## config.mk

```make
export PLATFORM = ihp-sg13g2
export DESIGN_NAME = mod_seq_unit
export DESIGN_NICKNAME = d
export VERILOG_FILES = /design/src/rtl/mod_seq_unit.sv
export SDC_FILE = /design/constraint.sdc
export NUM_CORES = 1
export LEC_CHECK = 0
export ABC_CLOCK_PERIOD_IN_PS = 2210
export BUFFER_PORTS_ARGS = -buffer_cell sg13g2_buf_2
export CORE_MARGIN = 20
export CORE_UTILIZATION = 45
export CTS_CLUSTER_SIZE = 5
export DETAILED_ROUTE_END_ITERATION = 7
export GPL_TIMING_DRIVEN = 0
export PLACE_DENSITY = 0.77
export SYNTH_ARGS = -nofsm -noshare
export SYNTH_HDL_FRONTEND = slang
export SYNTH_SLANG_ARGS = --single-unit
```

## constraint.sdc

```tcl
create_clock -name clk -period 2.21 [get_ports clk]
set_input_delay 0.3315 -clock clk [delete_from_list [all_inputs] [get_ports clk]]
set_output_delay 0.3315 -clock clk [all_outputs]
set_load 0.01 [all_outputs]
```

## src/rtl/mod_seq_unit.sv

```systemverilog
// -----------------------------------------------------------------------------
// mod_seq_unit
//
// Sequential unsigned modulo unit (A mod B) using restoring division, one
// quotient bit per clock. Its result feeds the op_mod input of the ALU's
// 1-bit 8:1 result mux, one result bit per mux slice.
//
// Ports
//   clk       system clock, all state updates on the rising edge
//   rst_n     synchronous active-low reset
//   start     operation request, accepted only while idle
//   a, b      dividend / divisor, captured on an accepted start
//   result    a mod b (a when b == 0), updated only on entry to DONE
//   busy      high while iterating (CALC)
//   done      one-cycle pulse, result valid
//   div_zero  set with result when the captured divisor was zero
// -----------------------------------------------------------------------------
module mod_seq_unit #(
    parameter int WIDTH = 32,
    parameter int CNT_W = 6
) (
    input  logic             clk,
    input  logic             rst_n,
    input  logic             start,
    input  logic [WIDTH-1:0] a,
    input  logic [WIDTH-1:0] b,
    output logic [WIDTH-1:0] result,
    output logic             busy,
    output logic             done,
    output logic             div_zero
);

    typedef enum logic [1:0] {
        S_IDLE = 2'd0,
        S_CALC = 2'd1,
        S_DONE = 2'd2
    } state_t;

    state_t             state_q, state_d;
    logic [WIDTH-1:0]   dividend_q, dividend_d;
    logic [WIDTH-1:0]   divisor_q, divisor_d;
    logic [WIDTH:0]     rem_q, rem_d;
    logic [CNT_W-1:0]   cnt_q, cnt_d;
    logic [WIDTH-1:0]   result_q, result_d;
    logic               div_zero_q, div_zero_d;

    // One restoring step: shift the next dividend bit into the partial
    // remainder, then subtract the divisor if it fits. Everything is kept
    // WIDTH+1 bits wide so the compare never wraps.
    logic [WIDTH:0]     rem_shift;
    logic [WIDTH:0]     rem_sub;
    logic               rem_ge;
    logic [WIDTH:0]     rem_step;

    always_comb begin
        rem_shift = {rem_q[WIDTH-1:0], dividend_q[WIDTH-1]};
        rem_sub   = rem_shift - {1'b0, divisor_q};
        rem_ge    = (rem_shift >= {1'b0, divisor_q});
        rem_step  = rem_ge ? rem_sub : rem_shift;
    end

    always_comb begin
        state_d    = state_q;
        dividend_d = dividend_q;
        divisor_d  = divisor_q;
        rem_d      = rem_q;
        cnt_d      = cnt_q;
        result_d   = result_q;
        div_zero_d = div_zero_q;

        unique case (state_q)
            S_IDLE: begin
                if (start) begin
                    dividend_d = a;
                    divisor_d  = b;
                    rem_d      = '0;
                    cnt_d      = '0;
                    div_zero_d = 1'b0;
                    if (b == '0) begin
                        // Nothing to iterate: the remainder of x mod 0 is
                        // defined as x, flagged by div_zero.
                        result_d   = a;
                        div_zero_d = 1'b1;
                        state_d    = S_DONE;
                    end else begin
                        state_d    = S_CALC;
                    end
                end
            end
            S_CALC: begin
                rem_d      = rem_step;
                dividend_d = {dividend_q[WIDTH-2:0], 1'b0};
                cnt_d      = cnt_q + 1'b1;
                if (cnt_q == CNT_W'(WIDTH - 1)) begin
                    // Last iteration: publish the final remainder only now so
                    // the mux never observes a partial value.
                    result_d = rem_step[WIDTH-1:0];
                    state_d  = S_DONE;
                end
            end
            S_DONE: begin
                state_d = S_IDLE;
            end
            default: begin
                state_d = S_IDLE;
            end
        endcase
    end

    always_ff @(posedge clk) begin
        if (!rst_n) begin
            state_q    <= S_IDLE;
            dividend_q <= '0;
            divisor_q  <= '0;
            rem_q      <= '0;
            cnt_q      <= '0;
            result_q   <= '0;
            div_zero_q <= 1'b0;
        end else begin
            state_q    <= state_d;
            dividend_q <= dividend_d;
            divisor_q  <= divisor_d;
            rem_q      <= rem_d;
            cnt_q      <= cnt_d;
            result_q   <= result_d;
            div_zero_q <= div_zero_d;
        end
    end

    // Status outputs are pure decodes of the registered state, so busy and
    // done are mutually exclusive by construction.
    assign busy     = (state_q == S_CALC);
    assign done     = (state_q == S_DONE);
    assign result   = result_q;
    assign div_zero = div_zero_q;

endmodule

```

* After elaboration in Yosys (flattened, before gate mapping)
Cells that the tools add are included. W data, S select, Z words.
Word-level totals: flip-flop bits (word level) 137, word-level logic and storage cells 39
Operators by class: magnitude comparators 1, reductions and logical operators 7, $add $sub $neg 2, muxes and demuxes 16, equal/unequal tests 6
Operator list (count):
- $mux W32 | 6
- $pmux W32 S2 | 3
- $ge A33 B32 Y1 | 1
- $logic_not A32 Y1 | 1
- $sub A32 B32 Y32 | 1
- $pmux W6 S2 | 1
- $add A6 B1 Y6 const B | 1
- $eq A6 B5 Y1 const B | 1
- $mux W2 | 3
- $mux W6 | 1
- $reduce_and A2 Y1 | 3
- $ne A2 B2 Y1 const B | 2
- $pmux W2 S2 | 1
- $reduce_and A4 Y1 | 1
- $eq A2 B1 Y1 const B | 1
- $eq A2 B2 Y1 const B | 1
- $logic_not A2 Y1 | 1
- $ne A2 B1 Y1 const B | 1
- $reduce_bool A2 Y1 | 1
- $mux W1 | 1

* Logic depth before layout (Yosys ltp)
Gate-level depths: netlist of the first run.
depth after elaboration 4, depth in mapped cells 18, gate-level depth less buffers 12

* Least setup slack after synthesis of the first run
No wires, ideal clock.
path type register -> register, from reg rem_q[0], to reg result_q[11], in the netlist result[11], arrival time 2.070 ns, clock period less this slack 2.209 ns, data required time 2.071 ns, stages on the path, launching flop included 18, path slack 0.001 ns, path buffers 5, cell sequence dfrbpq_1 nor2b_2 o21ai_1 buf_4 a221oi_1 a221oi_1 buf_4 nor4_2 o21ai_1 buf_4 a221oi_1 nor2_1 a22oi_1 buf_4 buf_16 nand2_2 xor2_1 a221oi_1
On the way: word-level cells in the longest chain between the ends 4, elaborated cells between the ends (all ways) 5, those cells by class 1 x add/sub; 1 x order compare; 3 x mux
Ends and longest elaborated chain:
- start: declaration | line 42 | logic [WIDTH:0] rem_q, rem_d;
- start signal: assignment | line 123 | rem_q <= rem_d;
- $sub A32 B32 Y32 or $ge A33 B32 Y1 (tied branches) | line 57, 58
- $mux W32 (*) | line 59 | rem_step = rem_ge ? rem_sub : rem_shift;
- $mux W32 (*) | line 94 | if (cnt_q == CNT_W'(WIDTH - 1)) begin
- $pmux W32 S2 (*) | line 71 | unique case (state_q)
- end signal: assignment | line 125 | result_q <= result_d;
- end: declaration | line 44 | logic [WIDTH-1:0] result_q, result_d;
Every way passes the cells marked *; elsewhere a longest branch is shown, timed or not. The select of a mux whose other input is x is not followed. A chain may end at the register's enable or synchronous reset.

* Worst setup path in the final report of the first run
from reg rem_q[20], to reg result_q[30], in the netlist result[30]
The elaborated chain is that of the path after synthesis.

==> metrics.txt, run 1 <==
core area 0.03521 mm²; # fillers 1870; share of post-route cells with drive strength above 1 14.96%; tap cells 0; vias per cell 6.222; simple-gate share of the synthesized area 25.59%; Reg area 0.006717 mm²; Boundary Pins 102; # nets final ~1600; RD Place Congestion 0.5587; fin. max-slew vios 0; Worst-Skew Late Latency 0.37 ns; Hold Violations, Final 0; MaxCap Viol Count 0; Metal2 wire length 21.23 mm; Initial DRC Count a little over 800; Cells after Synth around 1200; Starting Density 46.37%; synthesized flop and latch total 137; worst vdd rail ir drop 0.02812 V; compound-cell area share of the yosys netlist between 20% and 30%; initial antenna violation count 0; Vias 9774; wire length per cell 29.15 µm; 1st-pass router iterations 5; DRC Markers 0; Clk Tree Root Cell buf_8; pre-CTS worst setup slack -1.013 ns; critical path arrival 2.98 ns; YS warnings 1; unrepaired setup endpoints after global routing yes; Power Density 448.1 mW/mm²; Final WS setup -0.5390 ns; Die W between 200 and 250 µm; area grow syn2layout 28.55%; status finished, violations left; Yosys cell types 36; Total GRT Usage 11.01%; Die Area 0.05311 mm²; setup tns final -27.95 ns; Synth Area per Inst 14.01 µm²; clock sinks 137; antenna cells 0; H-tree Lvls 5; CTS buffer count 49; leakage a little over 1000 nW; Slew @ Worst Pin 0.4053 ns; crit start category flop; Worst Hold Class in2reg; Critical Path End Type flop; Multi-input gate area ~0.0085 mm²; CP required 2.45 ns; f_max 0.3638 GHz; Metal4 Wirelength 3.625 mm; largest family of logic cells by synthesized area simple AND/OR/NAND/NOR gates; Final Skew 0.008407 ns; max-fanout violation count 1; failing checks fanout limit, setup timing; critical path class reg2reg; largest net degree at the start of global routing 17; post-route ant nets 0; total global routing overflow 0; CTS Buffer Depth 3; register area share after synthesis 41.12%; final wirelength 45.80 mm; HPWL after DPL roughly 35 mm; Tcrit/Tclk final 124.4%; Final Util 59.61%; crit-path max FO 7; IO buf count 100; Primary FF master, synth dfrbpq_1; Hold Worst Slack 0.1449 ns; Slew headroom between 80% and 90%; Die Y 230.5 µm; Rows slightly below 50; final setup fails 64; Final min period 2.749 ns; mux cell area share after synthesis 1.334%; Synth Cell Area roughly 0.016 mm²; CTS tree built; vias in the first global route 9366; first-pass GRT wire length 67.13 mm; wire length on Metal3 approximately 21 mm; clock slew seen by the registers of the worst setup and hold paths 0.03 ns; XOR/XNOR Fraction of Synth Area under 10%
[layout make-up]
cell class | count | area share (%)
Multi-Input combinational cell | 873 | 40.73
Sequential cell | 137 | 32.01
Timing Repair Buffer | 214 | 9.537
Clock buffer | 49 | 7.168
Tie cell | 137 | 4.738
Buffer | 108 | 4.435
Inverter | 44 | 1.150
Clock inverter | 9 | 0.2334
[worst max-delay path, cell delays in order (launching register included)]
cell	delay, ns
dfrbpq_1	0.16
buf_1	0.14
nor2b_1	0.14
or4_1	0.23
nor4_1	0.26
and4_1	0.22
and2_1	0.10
o21ai_1	0.06
buf_4	0.09
a221oi_1	0.23
nor2_2	0.10
a22oi_1	0.16
buf_4	0.17
buf_16	0.08
buf_16	0.07
buf_1	0.09
nand2_2	0.07
mux2_1	0.15
o21ai_1	0.10
[sequential cells by signal, indices dropped and copies added (netlist names)]
signal      count
div_zero        1
rem_q          32
state_q         2
dividend_q     32
result         32
cnt_q           6
divisor_q      32
[repair_timing]
item	4_1_cts	5_1_grt
gates resized for setup	57	21
endpoints found under the setup margin	65	65
pin swaps	59	33
setup buffers	31	20
hold buffers	0	0
[where the power goes]
part / total, mW / internal [mW] / switching (mW)
registers: 3.62 / 3.56 / 0.0608
clock network: 3.09 / 2.16 / 0.929
logic: 2.70 / 1.28 / 1.42
total: 9.40 / 6.99 / 2.41
[stage by stage]
step           cells  area (µm²)  power, mW
2_1_floorplan   1301       17310      5.106
3_3_place_gp    1401       18220      5.559
3_5_place_dp    1469       18710      5.678
4_1_cts         1558       20840      9.225
5_1_grt         1571       20990      9.710
6_report        1571       20990      9.403
[layout by cell type (no fill, tap or decap), types with 3 or more instances in the layout]
master | Yosys | final
mux2_2 | 0 | 3
a21oi_1 | 105 | 91
or3_1 | 8 | 8
nor2_2 | 0 | 7
buf_16 | 1 | 21
dfrbpq_2 | 0 | 3
dfrbpq_1 | 137 | 134
a22oi_1 | 31 | 31
nor2b_1 | 33 | 33
a21oi_2 | 0 | 14
a21o_1 | 15 | 14
nand4_1 | 6 | 6
or2_1 | 6 | 6
nand2b_1 | 97 | 97
mux2_1 | 12 | 9
nor4_1 | 17 | 17
nand2_2 | 7 | 11
nor3_1 | 14 | 14
xnor2_1 | 32 | 32
buf_8 | 2 | 41
buf_1 | 90 | 182
nand2_1 | 131 | 127
buf_2 | 9 | 119
inv_1 | 44 | 52
buf_4 | 8 | 8
xor2_1 | 19 | 19
o21ai_1 | 124 | 124
nand3_1 | 19 | 19
a221oi_1 | 47 | 47
nor2_1 | 111 | 104
and2_1 | 18 | 17
tiehi | 1 | 137
and3_1 | 11 | 11
[cells by family after synthesis]
group,count (synthesis)
AO/OA/AOI/OAI,322
flip-flops,137
buffers and inverters,154
other,1
multiplexers,12
XOR/XNOR,51
AND/OR/NAND/NOR,488
[synthesized netlist by cell type (6+ instances only)]
master    instances  area share (%)
a21oi_1         105             5.8
nor4_1           17             1.1
buf_2             9            0.50
or2_1             6            0.33
buf_4             8            0.71
nand4_1           6            0.40
inv_1            44             1.5
a221oi_1         47             4.2
nand2b_1         97             5.4
nand3_1          19             1.1
and3_1           11            0.86
a22oi_1          31             2.1
nand2_1         131             5.8
buf_1            90             4.0
o21ai_1         124             6.9
xnor2_1          32             2.8
a21o_1           15             1.2
nor2b_1          33             1.8
nand2_2           7            0.47
and2_1           18             1.0
nor2_1          111             4.9
mux2_1           12             1.3
nor3_1           14            0.78
xor2_1           19             1.7
dfrbpq_1        137              41
or3_1             8            0.62
[metal layers]
layer   part of all wire [%]  vias up  GRT usage (%)
Metal5                  0.65        -              0
Metal4                   7.9       33         0.6201
Metal3                    45      533          18.26
Metal2                    46     4444          26.05
Metal1                     -     4764              -
[worst paths after layout]
path | start | end | slack [ns] | depth (start not counted)
max | rem_q[20] | result[30] | -0.54 | 18
min | b[2] | divisor_q[2] | 0.14 | 3
max reg2reg | rem_q[20] | result[30] | -0.54 | 18
min reg2reg | result[28] | result[28] | 0.28 | 2
(Power assumes the default switching activity.)
==> inputs of run 2 (changes only) <==
Settings changed: CTS_BUF_LIST from default to sg13g2_buf_2, HOLD_SLACK_MARGIN from default to 0.03.
==> run 2 against run 1 <==
The run still ends with fanout limit, setup timing unresolved; final cell count grew 2.4%; core utilization shrank 1.6 points; sequential power is essentially flat; sequential cell count is the same; wire length shrank 0.69%; count of clock-buffer cells in the layout is the same; power shrank 20%; clock power shrank 64%.
==> metrics.txt, run 2 (synthesis gave the netlist of run 1 again) <==
status finished, violations left; failing checks fanout limit, setup timing; Metal3 Resource Use GR 18.55%; CP max stage delay 0.22 ns; DRC Markers 0; fin. max-slew vios 0; first-pass GRT wire length 66.92 mm; Starting Density 46.37%; CP required 2.54 ns; critical path class reg2reg; Die Y ~230 µm; MaxCap Viol Count 0; Metal2 wire length 20.95 mm; wire length per cell 28.27 µm; Multi-input gate area approximately 0.0086 mm²; Metal2 Use GR 25.58%; Final WS setup -0.6082 ns; Worst-Skew Late Latency 0.44 ns; worst vdd rail ir drop 0.01389 V; Boundary Pins 102; # nets final ~1700; final setup fails 64; vias in the first global route 9471; Metal4 Use GR 0.4569%; Reg area 0.006717 mm²; vias per cell 6.104; largest net degree at the start of global routing 17; clock sinks around 140; Hold Violations, Final 0; f_max 0.3548 GHz; tap cells 0; CTS buffer count 49; CTS Buffer Depth 3; Die W 230.5 µm; commonest non-fill, non-tap cells in the layout buf_1, buf_2, tiehi; Slew @ Worst Pin between 0.3 and 0.4 ns; crit start category flop; Worst Hold Class in2reg; HPWL after DPL 35.30 mm; CTS tree built; Die Area 0.05311 mm²; Clk Tree Root Cell buf_2; IO buf count 100; core area 0.03521 mm²; Final min period 2.818 ns; WP buf/inv 13; unrepaired setup endpoints after global routing yes; GRT busiest layer Metal2; Slew headroom between 80% and 90%; Rows 49; total global routing overflow 0; RD Place Congestion 0.5587; Tcrit/Tclk final 127.5%; Hold Worst Slack 0.08128 ns; CP delay by family, top buffers and inverters; final wirelength approximately 45 mm; wire length on Metal3 ~21 mm; initial antenna violation count 0; Slowest-stage cell, CP dfrbpq_2; H-tree Lvls 5; # fillers 1956; Final Skew 0.02286 ns; share of post-route cells with drive strength above 1 15.35%; most common cell after layout, fill and taps aside buf_1; Final Power approximately 7.5 mW; max-fanout violation count 1; Total GRT Usage 10.96%; critical path arrival 3.15 ns; 1st-pass router iterations 5; leakage between 1000 and 1500 nW; crit-path max FO 7; Power Density roughly 370 mW/mm²; Critical Path End Type flop; placed instance count 1469; Vias 9822; pre-CTS worst setup slack -1.013 ns; most frequent CP cell buf_4; post-route ant nets 0; area grow syn2layout 25.21%; clock slew seen by the registers of the worst setup and hold paths 0.06 ns; Metal4 Wirelength 3.545 mm; setup tns final -30.94 ns; Final Non-Filler Cells 1609; antenna cells 0; Initial DRC Count 840
==> run 2: through the flow <==
stage,instance area [µm²],util [%]
6_report,20440,58.06
5_1_grt,20440,58.06
4_1_cts,20030,56.89
3_5_place_dp,18710,53.15
3_3_place_gp,18220,51.75
2_1_floorplan,17310,-
==> run 2: cell type report <==
class	count	share of cell area (%)
Buffer	109	4.749
Inverter	44	1.181
Timing Repair Buffer	251	11.98
Clock buffer	49	2.175
Multi-Input combinational cell	873	41.95
Sequential cell	137	32.86
Clock inverter	9	0.2397
Tie cell	137	4.865
==> run 2: worst reg2reg max path: cells and delay by family (launching register included) <==
kind            cells  stage delay (ns)
buf+inv            13             1.32
simple gates        5             0.37
flops               1             0.22
xor+xnor            1             0.16
compound gates      6             0.66
==> run 2: path summary, 6_finish.rpt <==
check / start / to / slack (ns) / cells after the start
worst max-delay path: dividend_q[31] / rem_q[18] / -0.61 / 25
worst min-delay path: b[18] / divisor_q[18] / 0.08 / 3
worst max register to register: dividend_q[31] / rem_q[18] / -0.61 / 25
worst min register to register: result[28] / result[28] / 0.29 / 2
==> run 2: power by group <==
part | internal [mW] | switching [mW]
clock network | 0.448 | 0.672
registers | 3.53 | 0.0605
logic | 1.39 | 1.41
total | 5.36 | 2.14
==> run 2: what timing repair did <==
item,in CTS,in global routing
hold endpoints to repair,0,14
endpoints found under the setup margin,65,65
resized for setup,60,27
pin swaps,57,27
setup buffers,63,17
hold buffers,0,14
==> run 2: routing by layer <==
metal / part of all wire [%] / up-vias
Metal1: - / 4827
Metal2: 46 / 4438
Metal3: 46 / 536
Metal4: 7.8 / 21
Metal5: 0.35 / -
==> inputs of run 3 (changes only) <==
Settings changed: PLACE_DENSITY 0.77 to 0.67.
==> run 3 against run 2 <==
The flow still finishes with violations (fanout limit, setup timing); sequential share of layout area shrank 0.30 points; clock skew grew 0.0041 ns; sequential cell count is the same; non-clock buffer count grew 13; setup slack lost 0.092 ns; die area is the same; worst hold slack lost 0.0058 ns; wire length grew 0.25%; first-iteration DRC count shrank 23%.
==> metrics.txt, run 3 (synthesis gave the netlist of run 1 again) <==
DRC Markers 0; Worst Hold Class in2reg; Final Skew 0.02691 ns; Slew @ Worst Pin 0.3844 ns; RD Place Congestion 0.5364; clock sinks around 140; most common cell after layout, fill and taps aside buf_1; tap cells 0; Psw about 2.1 mW; CTS tree built; Vias 9618; critical path arrival ~3.2 ns; r2r startpoint dividend_q[31]; Rows 49; wire length per cell 28.11 µm; Power Density around 370 mW/mm²; first-pass GRT wire length 65.28 mm; leakage 1001 nW; Combinational Power Share 37.9%; Slowest-stage cell, CP dfrbpq_2; status finished, violations left; Multi-input gate area roughly 0.0086 mm²; CTS Buffer Depth 3; final wirelength 45.60 mm; # fillers between 2000 and 2500; Flop pwr share 47.3%; core area approximately 0.035 mm²; total global routing overflow 0; Reg area 0.006715 mm²; Total GRT Usage 10.78%; worst vdd rail ir drop 0.009811 V; MaxCap Viol Count 0; top layer in use Metal5; critical path launch point dividend_q[31]; Metal4 Wirelength 2.178 mm; clock slew seen by the registers of the worst setup and hold paths roughly 0.060 ns; Die Y 230.5 µm; Clk Tree Root Cell buf_2; # nets final 1682; Starting Density 46.37%; vias per cell 5.930; placed instance count 1469; share of post-route cells with drive strength above 1 15.10%; Worst-Skew Late Latency 0.45 ns; switching share of power 28.23%; Critical Path End Type flop; Die W 230.5 µm; f_max 0.3436 GHz; CP max stage delay 0.21 ns; commonest non-fill, non-tap cells in the layout buf_1, buf_2, tiehi; antenna cells 0; Hold Worst Slack 0.07546 ns; Tcrit/Tclk final 131.7%; largest net degree at the start of global routing 17; critical path class reg2reg; vias in the first global route 9157; P_int 5.444 mW; CP required 2.50 ns; Final WS setup -0.7006 ns; initial antenna violation count 0; CTS buffer count 49; Slew headroom 84.67%; Boundary Pins 102; wire length on Metal3 20.80 mm; fin. max-slew vios 0; max-fanout violation count 1; post-route ant nets 0; crit start category flop; Final min period 2.911 ns; crit-path max FO 2; unrepaired setup endpoints after global routing yes; setup tns final -28.22 ns; Metal2 wire length between 20 and 25 mm; Die Area 0.05311 mm²; IO buf count 100; Initial DRC Count 645; final setup fails 64; Final Non-Filler Cells roughly 1600; area grow syn2layout 26.32%; Clk network pwr share 14.8%; most frequent CP cell buf_1; H-tree Lvls 5; failing checks fanout limit, setup timing; Hold Violations, Final 0; HPWL after DPL 36.08 mm; 1st-pass router iterations 5; HP Start b[18]
## run 3: timing repair
action                                  4_1_cts  5_1_grt
hold buffers                                  0       18
endpoints found under the setup margin       65       65
pin swaps                                    61       45
setup buffers                                49       55
resized for setup                            66       23
endpoints found under the hold margin         0       18
## run 3: power by group through the flow
stage / clock network [mW] / logic (mW) / registers [mW]
finish: 1.12 / 2.88 / 3.59
global route: 1.22 / 3.08 / 3.59
global placement: 0 / 1.94 / 3.64
CTS: 1.10 / 2.67 / 3.59
detailed placement: 0 / 2.04 / 3.64
floorplan: 0 / 1.49 / 3.62
## run 3: layout make-up
class                           count  area share [%]
Multi-Input combinational cell    873           41.59
Sequential cell                   137           32.56
Timing Repair Buffer              264           12.76
Tie cell                          137           4.822
Buffer                            109           4.699
Clock buffer                       49           2.156
Inverter                           44           1.170
Clock inverter                      9          0.2376
## run 3: final timing paths
check | end | slack, ns | cells past startpoint
setup / recovery | rem_q[1] | -0.70 | 33
hold / removal | divisor_q[18] | 0.08 | 3
setup reg to reg | rem_q[1] | -0.70 | 33
hold reg to reg | result[30] | 0.29 | 2
## run 3: layer usage
metal	up-vias	track usage, %
Metal4	28	0.1387
Metal5	-	0.07078
Metal2	4337	25.23
Metal1	4856	-
Metal3	397	18.37
## run 3: critical path: cells and delay by family (launching register included)
family                    cells  cell delay (ns)
buffers and inverters        28             1.95
AOI/OAI and AO/OA             1             0.17
xor gates and xnor gates      2             0.26
DFF                           1             0.21
and+or+nand+nor               2             0.17
## run 3: stage by stage
step           cell area (µm²)  setup slack [ns]  power, mW  util, %
2_1_floorplan            17310          0.001382      5.106        -
3_3_place_gp             18220           -0.5855      5.581    51.75
3_5_place_dp             18710            -1.008      5.682    53.15
4_1_cts                  19920           -0.5105      7.355    56.58
5_1_grt                  20620           -0.8779      7.891    58.57
6_report                 20620           -0.7006      7.587    58.57
